<file path="src/rtl/imem_loader.sv">
// imem_loader: boot-time program loader for the RV32I instruction memory.
// Receives a byte stream (LEN_LO, LEN_HI, 4*N data bytes LSB first, XOR checksum).
// It assembles little-endian 32-bit words and writes them from address 0 upward.
// The CPU is held in reset until the whole image is present and the checksum matches.
//
// Handshake: a byte transfers on a rising clk edge when rx_valid & rx_ready are
// both 1. rx_ready depends only on the current state, never on rx_valid. A byte
// offered while rx_ready is 0 stays with the sender. While rx_valid is low in an
// accepting state, state, counters and checksum all hold.
module imem_loader #(
    parameter int DEPTH_WORDS = 32,
    parameter int AW          = 32
) (
    input  logic          clk,
    input  logic          reset,
    input  logic          rx_valid,
    input  logic [7:0]    rx_data,
    output logic          rx_ready,
    output logic          imem_we,
    output logic [AW-1:0] imem_waddr,
    output logic [31:0]   imem_wdata,
    output logic          cpu_reset,
    output logic          done,
    output logic          err,
    output logic [2:0]    state_dbg
);

    localparam int WIW = $clog2(DEPTH_WORDS) + 1;

    typedef enum logic [2:0] {
        S_IDLE   = 3'd0,
        S_LEN0   = 3'd1,
        S_LEN1   = 3'd2,
        S_DATA   = 3'd3,
        S_COMMIT = 3'd4,
        S_CSUM   = 3'd5,
        S_DONE   = 3'd6,
        S_ERR    = 3'd7
    } state_t;

    state_t         state;
    state_t         state_nxt;
    logic [15:0]    len;
    logic [1:0]     byte_idx;
    logic [WIW-1:0] word_idx;
    logic [31:0]    word;
    logic [7:0]     csum;

    logic           accept;
    logic [15:0]    len_full;
    logic           last_word;

    assign accept    = rx_valid & rx_ready;
    // The full length, as it will be once the LEN_HI byte on the bus is accepted.
    assign len_full  = {rx_data, len[7:0]};
    // The word being committed is the final one of the image.
    assign last_word = ((16'(word_idx) + 16'd1) == len);

    // The address is word-aligned and zero-extended. The data is the assembled word.
    assign imem_waddr = AW'({word_idx, 2'b00});
    assign imem_wdata = word;
    assign state_dbg  = state;

    // State register
    always_ff @(posedge clk or negedge reset) begin
        if (!reset) begin
            state <= S_IDLE;
        end else begin
            state <= state_nxt;
        end
    end

    // Next-state logic
    always_comb begin
        state_nxt = state;
        case (state)
            S_IDLE:   state_nxt = S_LEN0;
            S_LEN0:   if (accept) state_nxt = S_LEN1;
            S_LEN1: begin
                if (accept) begin
                    if (len_full > 16'(DEPTH_WORDS)) begin
                        state_nxt = S_ERR;
                    end else if (len_full == 16'd0) begin
                        state_nxt = S_CSUM;
                    end else begin
                        state_nxt = S_DATA;
                    end
                end
            end
            S_DATA:   if (accept && byte_idx == 2'd3) state_nxt = S_COMMIT;
            S_COMMIT: state_nxt = last_word ? S_CSUM : S_DATA;
            S_CSUM: begin
                if (accept) begin
                    state_nxt = (rx_data == csum) ? S_DONE : S_ERR;
                end
            end
            S_DONE:   state_nxt = S_DONE;
            S_ERR:    state_nxt = S_ERR;
            default:  state_nxt = S_IDLE;
        endcase
    end

    // State-decoded outputs. The CPU stays in reset everywhere except DONE.
    always_comb begin
        rx_ready  = 1'b0;
        imem_we   = 1'b0;
        done      = 1'b0;
        err       = 1'b0;
        cpu_reset = 1'b1;
        case (state)
            S_LEN0, S_LEN1, S_DATA, S_CSUM: rx_ready = 1'b1;
            S_COMMIT: imem_we = 1'b1;
            S_DONE: begin
                done      = 1'b1;
                cpu_reset = 1'b0;
            end
            S_ERR:    err = 1'b1;
            default:  ;
        endcase
    end

    // Datapath: length capture, word assembly, word counter and running checksum
    always_ff @(posedge clk or negedge reset) begin
        if (!reset) begin
            len      <= '0;
            byte_idx <= '0;
            word_idx <= '0;
            word     <= '0;
            csum     <= '0;
        end else begin
            case (state)
                S_LEN0: begin
                    if (accept) len[7:0] <= rx_data;
                end
                S_LEN1: begin
                    // A fresh image starts at word 0 with an empty checksum.
                    if (accept) begin
                        len[15:8] <= rx_data;
                        byte_idx  <= '0;
                        word_idx  <= '0;
                        csum      <= '0;
                    end
                end
                S_DATA: begin
                    if (accept) begin
                        word[{byte_idx, 3'b000} +: 8] <= rx_data;
                        csum     <= csum ^ rx_data;
                        byte_idx <= byte_idx + 2'd1;
                    end
                end
                S_COMMIT: word_idx <= word_idx + WIW'(1);
                default: ;
            endcase
        end
    end

endmodule

</file>
<file path="config.mk">
export PLATFORM = ihp-sg13g2
export DESIGN_NAME = imem_loader
export DESIGN_NICKNAME = d
export VERILOG_FILES = /design/src/rtl/imem_loader.sv
export SDC_FILE = /design/constraint.sdc
export NUM_CORES = 1
export LEC_CHECK = 0
export BUFFER_PORTS_ARGS = -buffer_cell sg13g2_buf_2
export CORE_MARGIN = 20
export CORE_UTILIZATION = 54
export DETAILED_ROUTE_END_ITERATION = 8
export HOLD_SLACK_MARGIN = 0.06
export PLACE_DENSITY = 0.91
export SLEW_MARGIN = 15
export SYNTH_ARGS = -nofsm -noshare
export SYNTH_HDL_FRONTEND = slang
export SYNTH_SLANG_ARGS = --single-unit
</file>
<file path="constraint.sdc">
create_clock -name clk -period 1.6 [get_ports clk]
set_clock_uncertainty 0.2 [all_clocks]
set_input_delay 0.16 -clock clk [delete_from_list [all_inputs] [get_ports clk]]
set_output_delay 0.16 -clock clk [all_outputs]
set_load 0.01 [all_outputs]
</file>
# After elaboration in Yosys (flattened, before gate mapping)
# Cells that the tools add are included.
[op_classes]
n_addsub = 4
order_cmp = 1
eq_ne = 15
shift = 2
n_mux = 23
bitwise_logic = 2
reduce_logical = 12
[op_table]
columns = ["operator", "count"]
rows = [
  ["$bwmux 32", 1],
  ["$shift 8x7->32 const A", 1],
  ["$shiftx 8x7->32", 1],
  ["$pmux 3 s8", 1],
  ["$mux 3", 7],
  ["$eq 7x16->1", 1],
  ["$gt 16x6->1 const B", 1],
  ["$logic_not 16->1", 1],
  ["$mux 8", 2],
  ["$pmux 8 s2", 1],
  ["$eq 3x3->1 const B", 4],
  ["$pmux 6 s2", 1],
  ["$ne 2x2->1 const B", 5],
  ["$eq 8x8->1", 1],
  ["$reduce_and 2->1", 4],
  ["$xor 8x8->8", 1],
  ["$add 6x1->7 const B", 1],
  ["$neg 5->7", 1],
  ["$add 6x1->6 const B", 1],
  ["$eq 3x2->1 const B", 2],
  ["$mux 1", 6],
  ["$mux 6", 1],
  ["$mux 2", 2],
  ["$pmux 2 s2", 1],
  ["other kinds (10)", 11],
]
[word_totals]
register_bits = 67
input_bits = 11
word_cells = 66

# Logic depth before layout (Yosys ltp)
# Gate-level depths: netlist of run 1.
[depth]
ltp_word = 7
depth_mapped = 7

# Worst setup path after synthesis of run 1
# Ideal clock, no wire load.
[synth_path]
path_type = "reg2reg"
startpoint = "register state[2], in the netlist state_dbg[2]"
endpoint = "register word[14], in the netlist imem_wdata[14]"
setup_ns = 0.122
arrival_time_ns = 1.003
setup_slack_ns = 0.275
stages_incl_launch_ff = 7
period_less_slack_ns = 1.325
cell_sequence = "dfrbpq_1 -> buf_8 -> nor2b_2 -> nand3_1 -> buf_4 -> nor3_2 -> mux2_1"
[synth_via]
elab_chain_cells = 5
word_cells_on_any_way = 8
classes_between = "eq/ne: 4; mux: 1; bitwise: 1; reduce/logical: 2"
[synth_lines]
columns = ["element", "line", "source"]
rows = [
  ["start: declaration", "41", "state_t state;"],
  ["start signal: assignment", "69", "state <= state_nxt;"],
  ["$eq 3x1->1 (tied with other cells)", "110", "case (state)"],
  ["$reduce_or 4->1", "110", ""],
  ["$mux 1", "110", ""],
  ["$and 1x1->1", "53", "assign accept = rx_valid & rx_ready;"],
  ["$reduce_and 2->1 (no line) *", "--", ""],
  ["end signal: indexed assignment", "146", "word[{byte_idx, 3'b000} +: 8] <= rx_data;"],
  ["end: declaration", "46", "logic [31:0] word;"],
]
# Mark *: on every way between the ends. The rest lies on a longest branch, timed or not.
# A chain may end at the register's enable or synchronous reset.

# Worst setup path in the final report of run 1
[layout_path]
startpoint = "register state[0], in the netlist state_dbg[0]"
endpoint = "output port imem_we"
[layout_via]
elab_chain_cells = 2
[layout_lines]
columns = ["element", "line", "source"]
rows = [
  ["$eq 3x3->1", "110", ""],
  ["$mux 1", "110", ""],
  ["end: declaration", "19", "output logic imem_we,"],
]
# No other way between the ends.

==> results.cfg, run 1 <==
[outcome]
status = finished, violations left
violations = fanout limit

[timing]
drv_slew = 0
setup-violations-final = 0
rsz0062_at_grt = false
worst_pin_slew_ns = 0.247
layout_min_cycle_time_ns = 1.50
drv_fanout = 1
max_slew_margin_pct = 90.1
tns_ns = 0
post-route-period-util_pct = 93.6
hold_viol_final = 0
fmax_mhz = 668

[critical_path]
critical_path_class = register to output pin
worstPathRequired_ns = 1.24
reg2reg_setup_slack_ns = 0.13
critPathLaunchType = register
cpPeakStageDelay_ns = 0.23
cp_slowest_cell = dfrbpq_1
crit_path_frequent_cell = buf_2
r2r_end = imem_wdata[22]
rr_startpoint = state_dbg[1]
cp-end-kind = output pin
cp_max_fo = 8
arrival_ns = 1.14
worstRegToRegCells = 6
path_cells = buf_2 > nor2b_1 > nand2b_2 > inv_2 > buf_2

[clock_tree]
clock_latency_ns = 0.33
cts_buffer_depth = 2
cts_tree = done
clock_sinks = 67
cts_inserted_buffers = 17
htree_num_levels = 4
clk_pin_slew_ns = 0.03
cts_root_buffer = buf_4

[yosys]
synth_commonest_cells = dfrbpq_1, mux2_1, buf_1
synth_warnings = 1
synthXorXnorAreaFrac_pct = 1.93
synthMuxAreaShare_pct = 14.8
synthSimpleGateAreaFrac_pct = 14.8
yosysTopAreaCellShare_pct = 54.7
avgSynthCellArea_um2 = 19.2
netlist_area_um2 = 6010
synth.top_cells.by_area = dfrbpq_1, mux2_1, buf_1
ys_seq_area_share_pct = 54.7
yosysMostFrequentCell = dfrbpq_1
synth_ff_type = dfrbpq_1
synthDistinctLibCells = 35
synth_compound_area_share_pct = 7.10
ys_ff_latch = 67
netlist_instances = 312
synth_comb_area_leader = simple AND/OR/NAND/NOR gates
yosysTopAreaCell = dfrbpq_1

[detailed_routing]
antenna_left = 0
drc = 0
first_pass_iters = 4
routedWlPerCell_um = 27.5
via_per_inst = 5.92
wirelength_mm = 11.8
vias = 2540
drt_iter0_markers = 143

[global_routing]
antenna_found_initial = 0
grt_max_degree = 17
grt_pass1_vias = 2619
grt_pass1_wl_mm = 18.2
grtUsageTotal_pct = 7.72
grt_overflow_total = 0

[layout]
regArea_um2 = 3280
nFillCells = 481
fin_cells = 429
diodes = 0
stdcell_area_um2 = 7260
areaGrowthSynthToFinish_pct = 20.8
num-nets-final = 429
final_core_util_pct = 67.6
multi_input_area_um2 = 2320
drive_above_1_share_pct = 19.6

[placement]
dp_hpwl_mm = 9.04
placed_area_um2 = 6600
routabilityCongestion = 0.514
dp_cells = 385
numPortBuffers = 56

[min_path]
min_path_cells = 2
hold_end = csum[4]
hp-start = csum[4]
min_path_type = register to register

[pwr]
vdd_ir_drop_max_v = 0.00439
power.density_nw_per_um2 = 501
p_leak_nw = 268

[floorplan]
die_w_um = 145
num_io_pins = 83
taps = 0
core_area_um2 = 10700
initial_core_util_pct = 56.0
die_y_um = 145
dieArea_um2 = 21200
row_count = 27

[run]
drv_cap = 0
[cell usage in the layout (no fill, tap or decap), drive strengths merged, types with 7 or more instances in the layout]
| master | n |
|---|---|
| o21ai | 28 |
| a21oi | 12 |
| nor2 | 17 |
| dlygate4sd3 | 10 |
| tielo | 26 |
| dfrbpq | 67 |
| inv | 19 |
| mux2 | 49 |
| buf | 113 |
| nor2b | 7 |
| nand2 | 11 |
| nand2b | 19 |
[layer usage]
metal	track usage [%]	vias to the layer above	wire, um	share of wire (%)
Metal1	-	1304	-	-
Metal2	20.5	1157	6470	55
Metal3	11.5	77	4900	41
Metal4	0.0435	2	441	3.7
Metal5	0	-	2	0.017
[registers in the layout, indices dropped and copies added (netlist names)]
register	cells
byte_idx	2
csum	8
imem_wdata	32
len	16
state_dbg	3
word_idx	6
[final cells by class]
type / count / area share [%]
Timing Repair Buffer: 106 / 13.3
Multi-Input combinational cell: 194 / 32.0
Inverter: 6 / 0.475
Clock inverter: 13 / 0.975
Clock buffer: 17 / 5.40
Sequential cell: 67 / 45.2
Tie cell: 26 / 2.60
[how the worst max path moves through the flow]
stage,startpoint,end,slack (ns),cells after the start
final,state_dbg[0],imem_we,0.10,5
after floorplan,state_dbg[2],imem_wdata[14],0.27,6
after global routing,state_dbg[0],imem_we,0.003,5
after detailed placement,state_dbg[1],imem_wdata[20],0.15,6
after global placement,state_dbg[1],imem_wdata[16],0.20,6
after CTS,state_dbg[0],imem_we,0.01,5
[timing repair]
action                                 CTS  global route
endpoints found under the hold margin   56             0
hold buffers                            10             0
resized for setup                        0             1
setup buffers                            0             4
setup endpoints to repair                0             1
[stage by stage]
stage	power [mW]	worst slack, ns	hold slack, ns
5_1_grt	3.74	0.00292	0.126
2_1_floorplan	2.35	0.275	0.0570
6_report	3.64	0.103	0.115
3_3_place_gp	2.39	0.198	0.0883
3_5_place_dp	2.39	0.149	0.0996
4_1_cts	3.65	0.0112	0.109
[worst max-delay path, delay by kind of cell (launching register included)]
kind / cells / cell delay, ns
buffers and inverters: 3 / 0.32
AND/OR/NAND/NOR: 2 / 0.27
flip-flops: 1 / 0.23
[report_power, final]
group,internal (mW),switching (mW)
combinational,0.0474,0.0864
clock,0.777,0.472
sequential,2.25,0.00583
total,3.08,0.564
[logic make-up after synthesis]
kind of cell           after synthesis
flip-flops                          67
buffers and inverters               50
XOR/XNOR                             8
AO/OA/AOI/OAI                       45
other                                1
multiplexers                        49
AND/OR/NAND/NOR                     92
Power figures use the tool's default switching activity.
==> run 2: changes to the inputs <==
- CORE_ASPECT_RATIO: unset -> 1.1
==> results.cfg, run 2 (synthesized netlist as in run 1, its figures left out) <==
[outcome]
status = finished, violations left
violations = fanout limit

[critical_path]
critPathLaunchType = register
path_delay_family = simple AND/OR/NAND/NOR gates
path_cells = nor2b_1 > nand2b_2 > inv_1 > buf_2
cp-end-kind = output pin
cp_max_fo = 6
arrival_ns = 1.08
worstPathBufferInverterCount = 2
cpPeakStageDelay_ns = 0.21
worstPathRequired_ns = 1.24
critical_path_class = register to output pin
cp_slowest_cell = dfrbpq_1

[pwr]
p_int_mw = 3.07
power.switching_uw = 572
vdd_ir_drop_max_v = 0.00577
p_seq_share_pct = 61.9
switching_share_pct = 15.7
p_leak_nw = 262
clockPowerShare_pct = 34.4
combPwrFrac_pct = 3.7
power.density_nw_per_um2 = 501

[layout]
largest_register_ffs = 32
final_cell_mix = dfrbpq_1, buf_2, mux2_1
nFillCells = 466
drive_above_1_share_pct = 20.6
diodes = 0
final_common_cell = dfrbpq_1
fin_cells = 428
areaGrowthSynthToFinish_pct = 21.2
num-nets-final = 428

[timing]
fmax_mhz = 693
drv_slew = 0
tns_ns = 0
layout_min_cycle_time_ns = 1.44
setup_ws_ns = 0.157
post-route-period-util_pct = 90.2
setup-violations-final = 0
worst_pin_slew_ns = 0.248
hold_viol_final = 0
max_slew_margin_pct = 90.1
rsz0062_at_grt = false
drv_fanout = 1
whs_ns = 0.106

[detailed_routing]
antenna_left = 0
drc = 0
via_per_inst = 6.13
wirelength_mm = 12.4
vias = 2622
first_pass_iters = 4
drt_iter0_markers = 205
routedWlPerCell_um = 29.0

[floorplan]
die_y_um = 151
num_io_pins = 83
die_w_um = 141
initial_core_util_pct = 56.6
taps = 0
row_count = 28
dieArea_um2 = 21200
core_area_um2 = 10600

[placement]
dp_hpwl_mm = 9.01
dp_cells = 381
routabilityCongestion = 0.562
post-place-ws_ns = 0.0537
numPortBuffers = 56

[clock_tree]
cts_inserted_buffers = 17
cts_tree = done
cts_resized = 0
clk_pin_slew_ns = 0.03
cts_root_buffer = buf_4
clock_sinks = 67
cts_buffer_depth = 2
htree_num_levels = 4
clock_latency_ns = 0.33

[run]
drv_cap = 0

[global_routing]
antenna_found_initial = 0
grt_max_degree = 17
grt_pass1_wl_mm = 18.6
grtUsageTotal_pct = 8.10
grt_pass1_vias = 2635
grt_overflow_total = 0

[min_path]
min_path_type = register to register
## run 2: changes by cell type in the layout (fill, tap and decap cells not counted)
cell | before | now
buf_1 | 37 | 31
buf_2 | 59 | 62
buf_4 | 1 | 2
buf_8 | 16 | 17
inv_1 | 18 | 19
inv_2 | 1 | 0
## run 2: worst paths after layout
kind | start | endpoint | slack [ns] | depth (start not counted)
worst max-delay path | state_dbg[2] | imem_we | 0.16 | 4
worst min-delay path | csum[3] | csum[3] | 0.11 | 2
worst max register to register | state_dbg[1] | imem_wdata[8] | 0.17 | 6
worst min register to register | csum[3] | csum[3] | 0.11 | 2
max in group asynchronous | reset | csum[6] | 0.52 | 4
min in group asynchronous | reset | imem_wdata[2] | 0.22 | 2
## run 2: power groups by stage
stage | registers, mW | clock network, mW | logic (mW)
finish | 2.26 | 1.25 | 0.136
global route | 2.26 | 1.34 | 0.150
CTS | 2.26 | 1.27 | 0.132
detailed placement | 2.28 | 0 | 0.116
global placement | 2.28 | 0 | 0.112
floorplan | 2.28 | 0 | 0.0678
## run 2: per-layer routing
metal	routed length [um]	global-route usage (%)	vias up
Metal2	6290	20.9	1222
Metal4	578	0.228	0
Metal3	5550	12.4	95
Metal1	-	-	1305
Metal5	0	0	-
## run 2: final cells by class
class	instances	area, um2	share of cell area (%)
multi-input combinational	194	2320	31.9
timing repair buffer	105	989	13.6
sequential	67	3280	45.1
clock inverter	13	70.8	0.972
inverter	6	32.7	0.449
clock buffer	17	392	5.39
tie	26	189	2.59
## run 2: worst reg2reg max path, stage delays in order, from the launching register on
cell and delay (ns):
dfrbpq_1 0.22, nor2b_2 0.18, nand3_1 0.11, buf_4 0.12, nor3_2 0.09, buf_2 0.18
mux2_1 0.20
## run 2: timing repair
action / 4_1_cts / 5_1_grt
hold buffers: 10 / 0
setup buffers: 0 / 7
setup endpoints to repair: 0 / 22
hold endpoints to repair: 56 / 0
## run 2: stage by stage
step                      util [%]  total power, mW  instance area, um2
final                         68.5             3.65                7280
after global routing          68.5             3.74                7280
after CTS                     67.8             3.66                7200
after detailed placement      61.9             2.39                6580
after global placement        61.9             2.39                6580
after floorplan                  -             2.35                6190
==> run 3: changes to the inputs <==
- ABC_AREA: unset -> 1
- CORE_MARGIN: 20 -> 35
- PLACE_DENSITY: 0.91 -> 0.92
==> results.cfg, run 3 <==
[critical_path]
critical_path_class = register to register
arrival_ns = 1.53
path_cells = inv_2 > nand2_2 > nor2_2 > inv_1 > nor2_2 > nand3_1 > buf_4 > buf_1 > o21ai_1
rr_startpoint = state_dbg[2]
crit_path_frequent_cell = nor2_2
cp_slowest_cell = dfrbpq_1
cp_max_fo = 6
worstPathRequired_ns = 1.59
worstRegToRegCells = 9
reg2reg_setup_slack_ns = 0.06
critPathLaunchType = register
cpPeakStageDelay_ns = 0.22
cp-end-kind = register
r2r_end = imem_wdata[14]

[yosys]
synth_commonest_cells = nand2_1, dfrbpq_1, o21ai_1
ys_ff_latch = 67
ys_seq_area_share_pct = 57.5
yosysTopAreaCellShare_pct = 57.5
synth.top_cells.by_area = dfrbpq_1, nand2_1, o21ai_1
synth_warnings = 1
yosysMostFrequentCell = nand2_1
netlist_instances = 358
synth_ff_type = dfrbpq_1
avgSynthCellArea_um2 = 15.9
synthDistinctLibCells = 25
yosysTopAreaCell = dfrbpq_1
netlist_area_um2 = 5710

[floorplan]
taps = 0
die_w_um = 168
initial_core_util_pct = 57.1
num_io_pins = 83
dieArea_um2 = 29900
row_count = 27
die_y_um = 178
core_area_um2 = 9990

[global_routing]
grtUsageTotal_pct = 6.38
grt_overflow_total = 0
grt_max_degree = 17
grt_pass1_wl_mm = 20.8
grt_pass1_vias = 2748
antenna_found_initial = 0

[layout]
fin_cells = 480
largest_register_ffs = 32
num-nets-final = 480
diodes = 0
final_core_util_pct = 70.4
regArea_um2 = 3280
nFillCells = 436
multi_input_area_um2 = 1950
final_cell_mix = nand2_1, dfrbpq_1, buf_2
final_common_cell = nand2_1
drive_above_1_share_pct = 18.8
stdcell_area_um2 = 7040
areaGrowthSynthToFinish_pct = 23.3

[pwr]
p_seq_share_pct = 61.5
clockPowerShare_pct = 34.4
power.density_nw_per_um2 = 524
p_int_mw = 3.08
power.switching_uw = 606
combPwrFrac_pct = 4.1
switching_share_pct = 16.4
power.total_mw = 3.69
p_leak_nw = 238
vdd_ir_drop_max_v = 0.00418

[clock_tree]
clock_latency_ns = 0.33
cts_buffer_depth = 2
cts_inserted_buffers = 17
clk_pin_slew_ns = 0.03
cts_root_buffer = buf_4
cts_tree = done
htree_num_levels = 4
clock_sinks = 67
cts_resized = 0

[timing]
whs_ns = 0.0879
hold_viol_final = 0
post-route-period-util_pct = 96.2
drv_fanout = 1
max_slew_margin_pct = 90.6
setup_ws_ns = 0.0609
setup-violations-final = 0
drv_slew = 0
fmax_mhz = 650
tns_ns = 0
layout_min_cycle_time_ns = 1.54
worst_pin_slew_ns = 0.236

[placement]
dp_hpwl_mm = 10.4
routabilityCongestion = 0.540
numPortBuffers = 56
post-place-ws_ns = 0.0989
placed_area_um2 = 6360
dp_cells = 436

[detailed_routing]
wirelength_mm = 14.2
via_per_inst = 5.88
drt_iter0_markers = 245
first_pass_iters = 4
routedWlPerCell_um = 29.5
antenna_left = 0
drc = 0
vias = 2820

[min_path]
min_path_cells = 2
hold_end = imem_wdata[15]
hp-start = imem_wdata[15]
min_path_type = register to register

[run]
drv_cap = 0

[outcome]
violations = fanout limit
status = finished, violations left
-- run 3: changes by cell type after synthesis, moves of 4 or more --
cell,previous run,this run
xor2_1,2,11
nor2_1,16,20
or4_1,4,0
buf_1,35,29
nand2_1,10,76
nor2b_1,6,2
o21ai_1,28,57
nand3_1,6,12
mux2_1,49,0
inv_1,6,31
nand2b_1,18,4
-- run 3: timing repair --
item / 4_1_cts / 5_1_grt
endpoints found under the hold margin: 68 / 0
hold buffers: 10 / 0
endpoints found under the setup margin: 0 / 24
setup buffers: 0 / 4
-- run 3: area by class of cell --
cell class                 count  area share, %
multi-input combinational    221           27.7
clock buffer                  17           5.57
inverter                      32           2.50
timing repair buffer         104           13.9
sequential                    67           46.6
clock inverter                13           1.01
tie                           26           2.68
-- run 3: worst max-delay path by stage --
stage | startpoint | end | slack (ns) | cells past startpoint
CTS | state_dbg[2] | imem_wdata[14] | 0.01 | 8
global placement | word_idx[0] | state_dbg[1] | 0.21 | 12
floorplan | word_idx[0] | state_dbg[1] | 0.27 | 10
detailed placement | state_dbg[2] | imem_wdata[14] | 0.1 | 8
global route | state_dbg[2] | imem_wdata[17] | -0.02 | 10
finish | state_dbg[2] | imem_wdata[14] | 0.06 | 9
-- run 3: kinds of logic after synthesis --
group	synth area share, %
flops	57.5
buf+inv	8.23
simple gates	19.4
other cells	0.127
compound gates	11.2
xor+xnor	3.56
-- run 3: critical path, delay by kind of cell, from the launching register on --
kind	cells	cell delay [ns]
AO/OA/AOI/OAI	1	0.12
buffers and inverters	4	0.39
AND/OR/NAND/NOR	4	0.47
flip-flops	1	0.22
-- run 3: power by group through the flow --
stage,clock (mW),sequential (mW),combinational (mW)
3_3_place_gp,0,2.29,0.122
2_1_floorplan,0,2.29,0.0692
4_1_cts,1.28,2.27,0.145
3_5_place_dp,0,2.29,0.127
5_1_grt,1.36,2.27,0.168
6_report,1.27,2.27,0.151
-- run 3: metal layers --
layer | global-route usage, % | wire [um]
Metal5 | 0 | 27
Metal4 | 0.0297 | 688
Metal3 | 8.88 | 5390
Metal2 | 17.6 | 8060
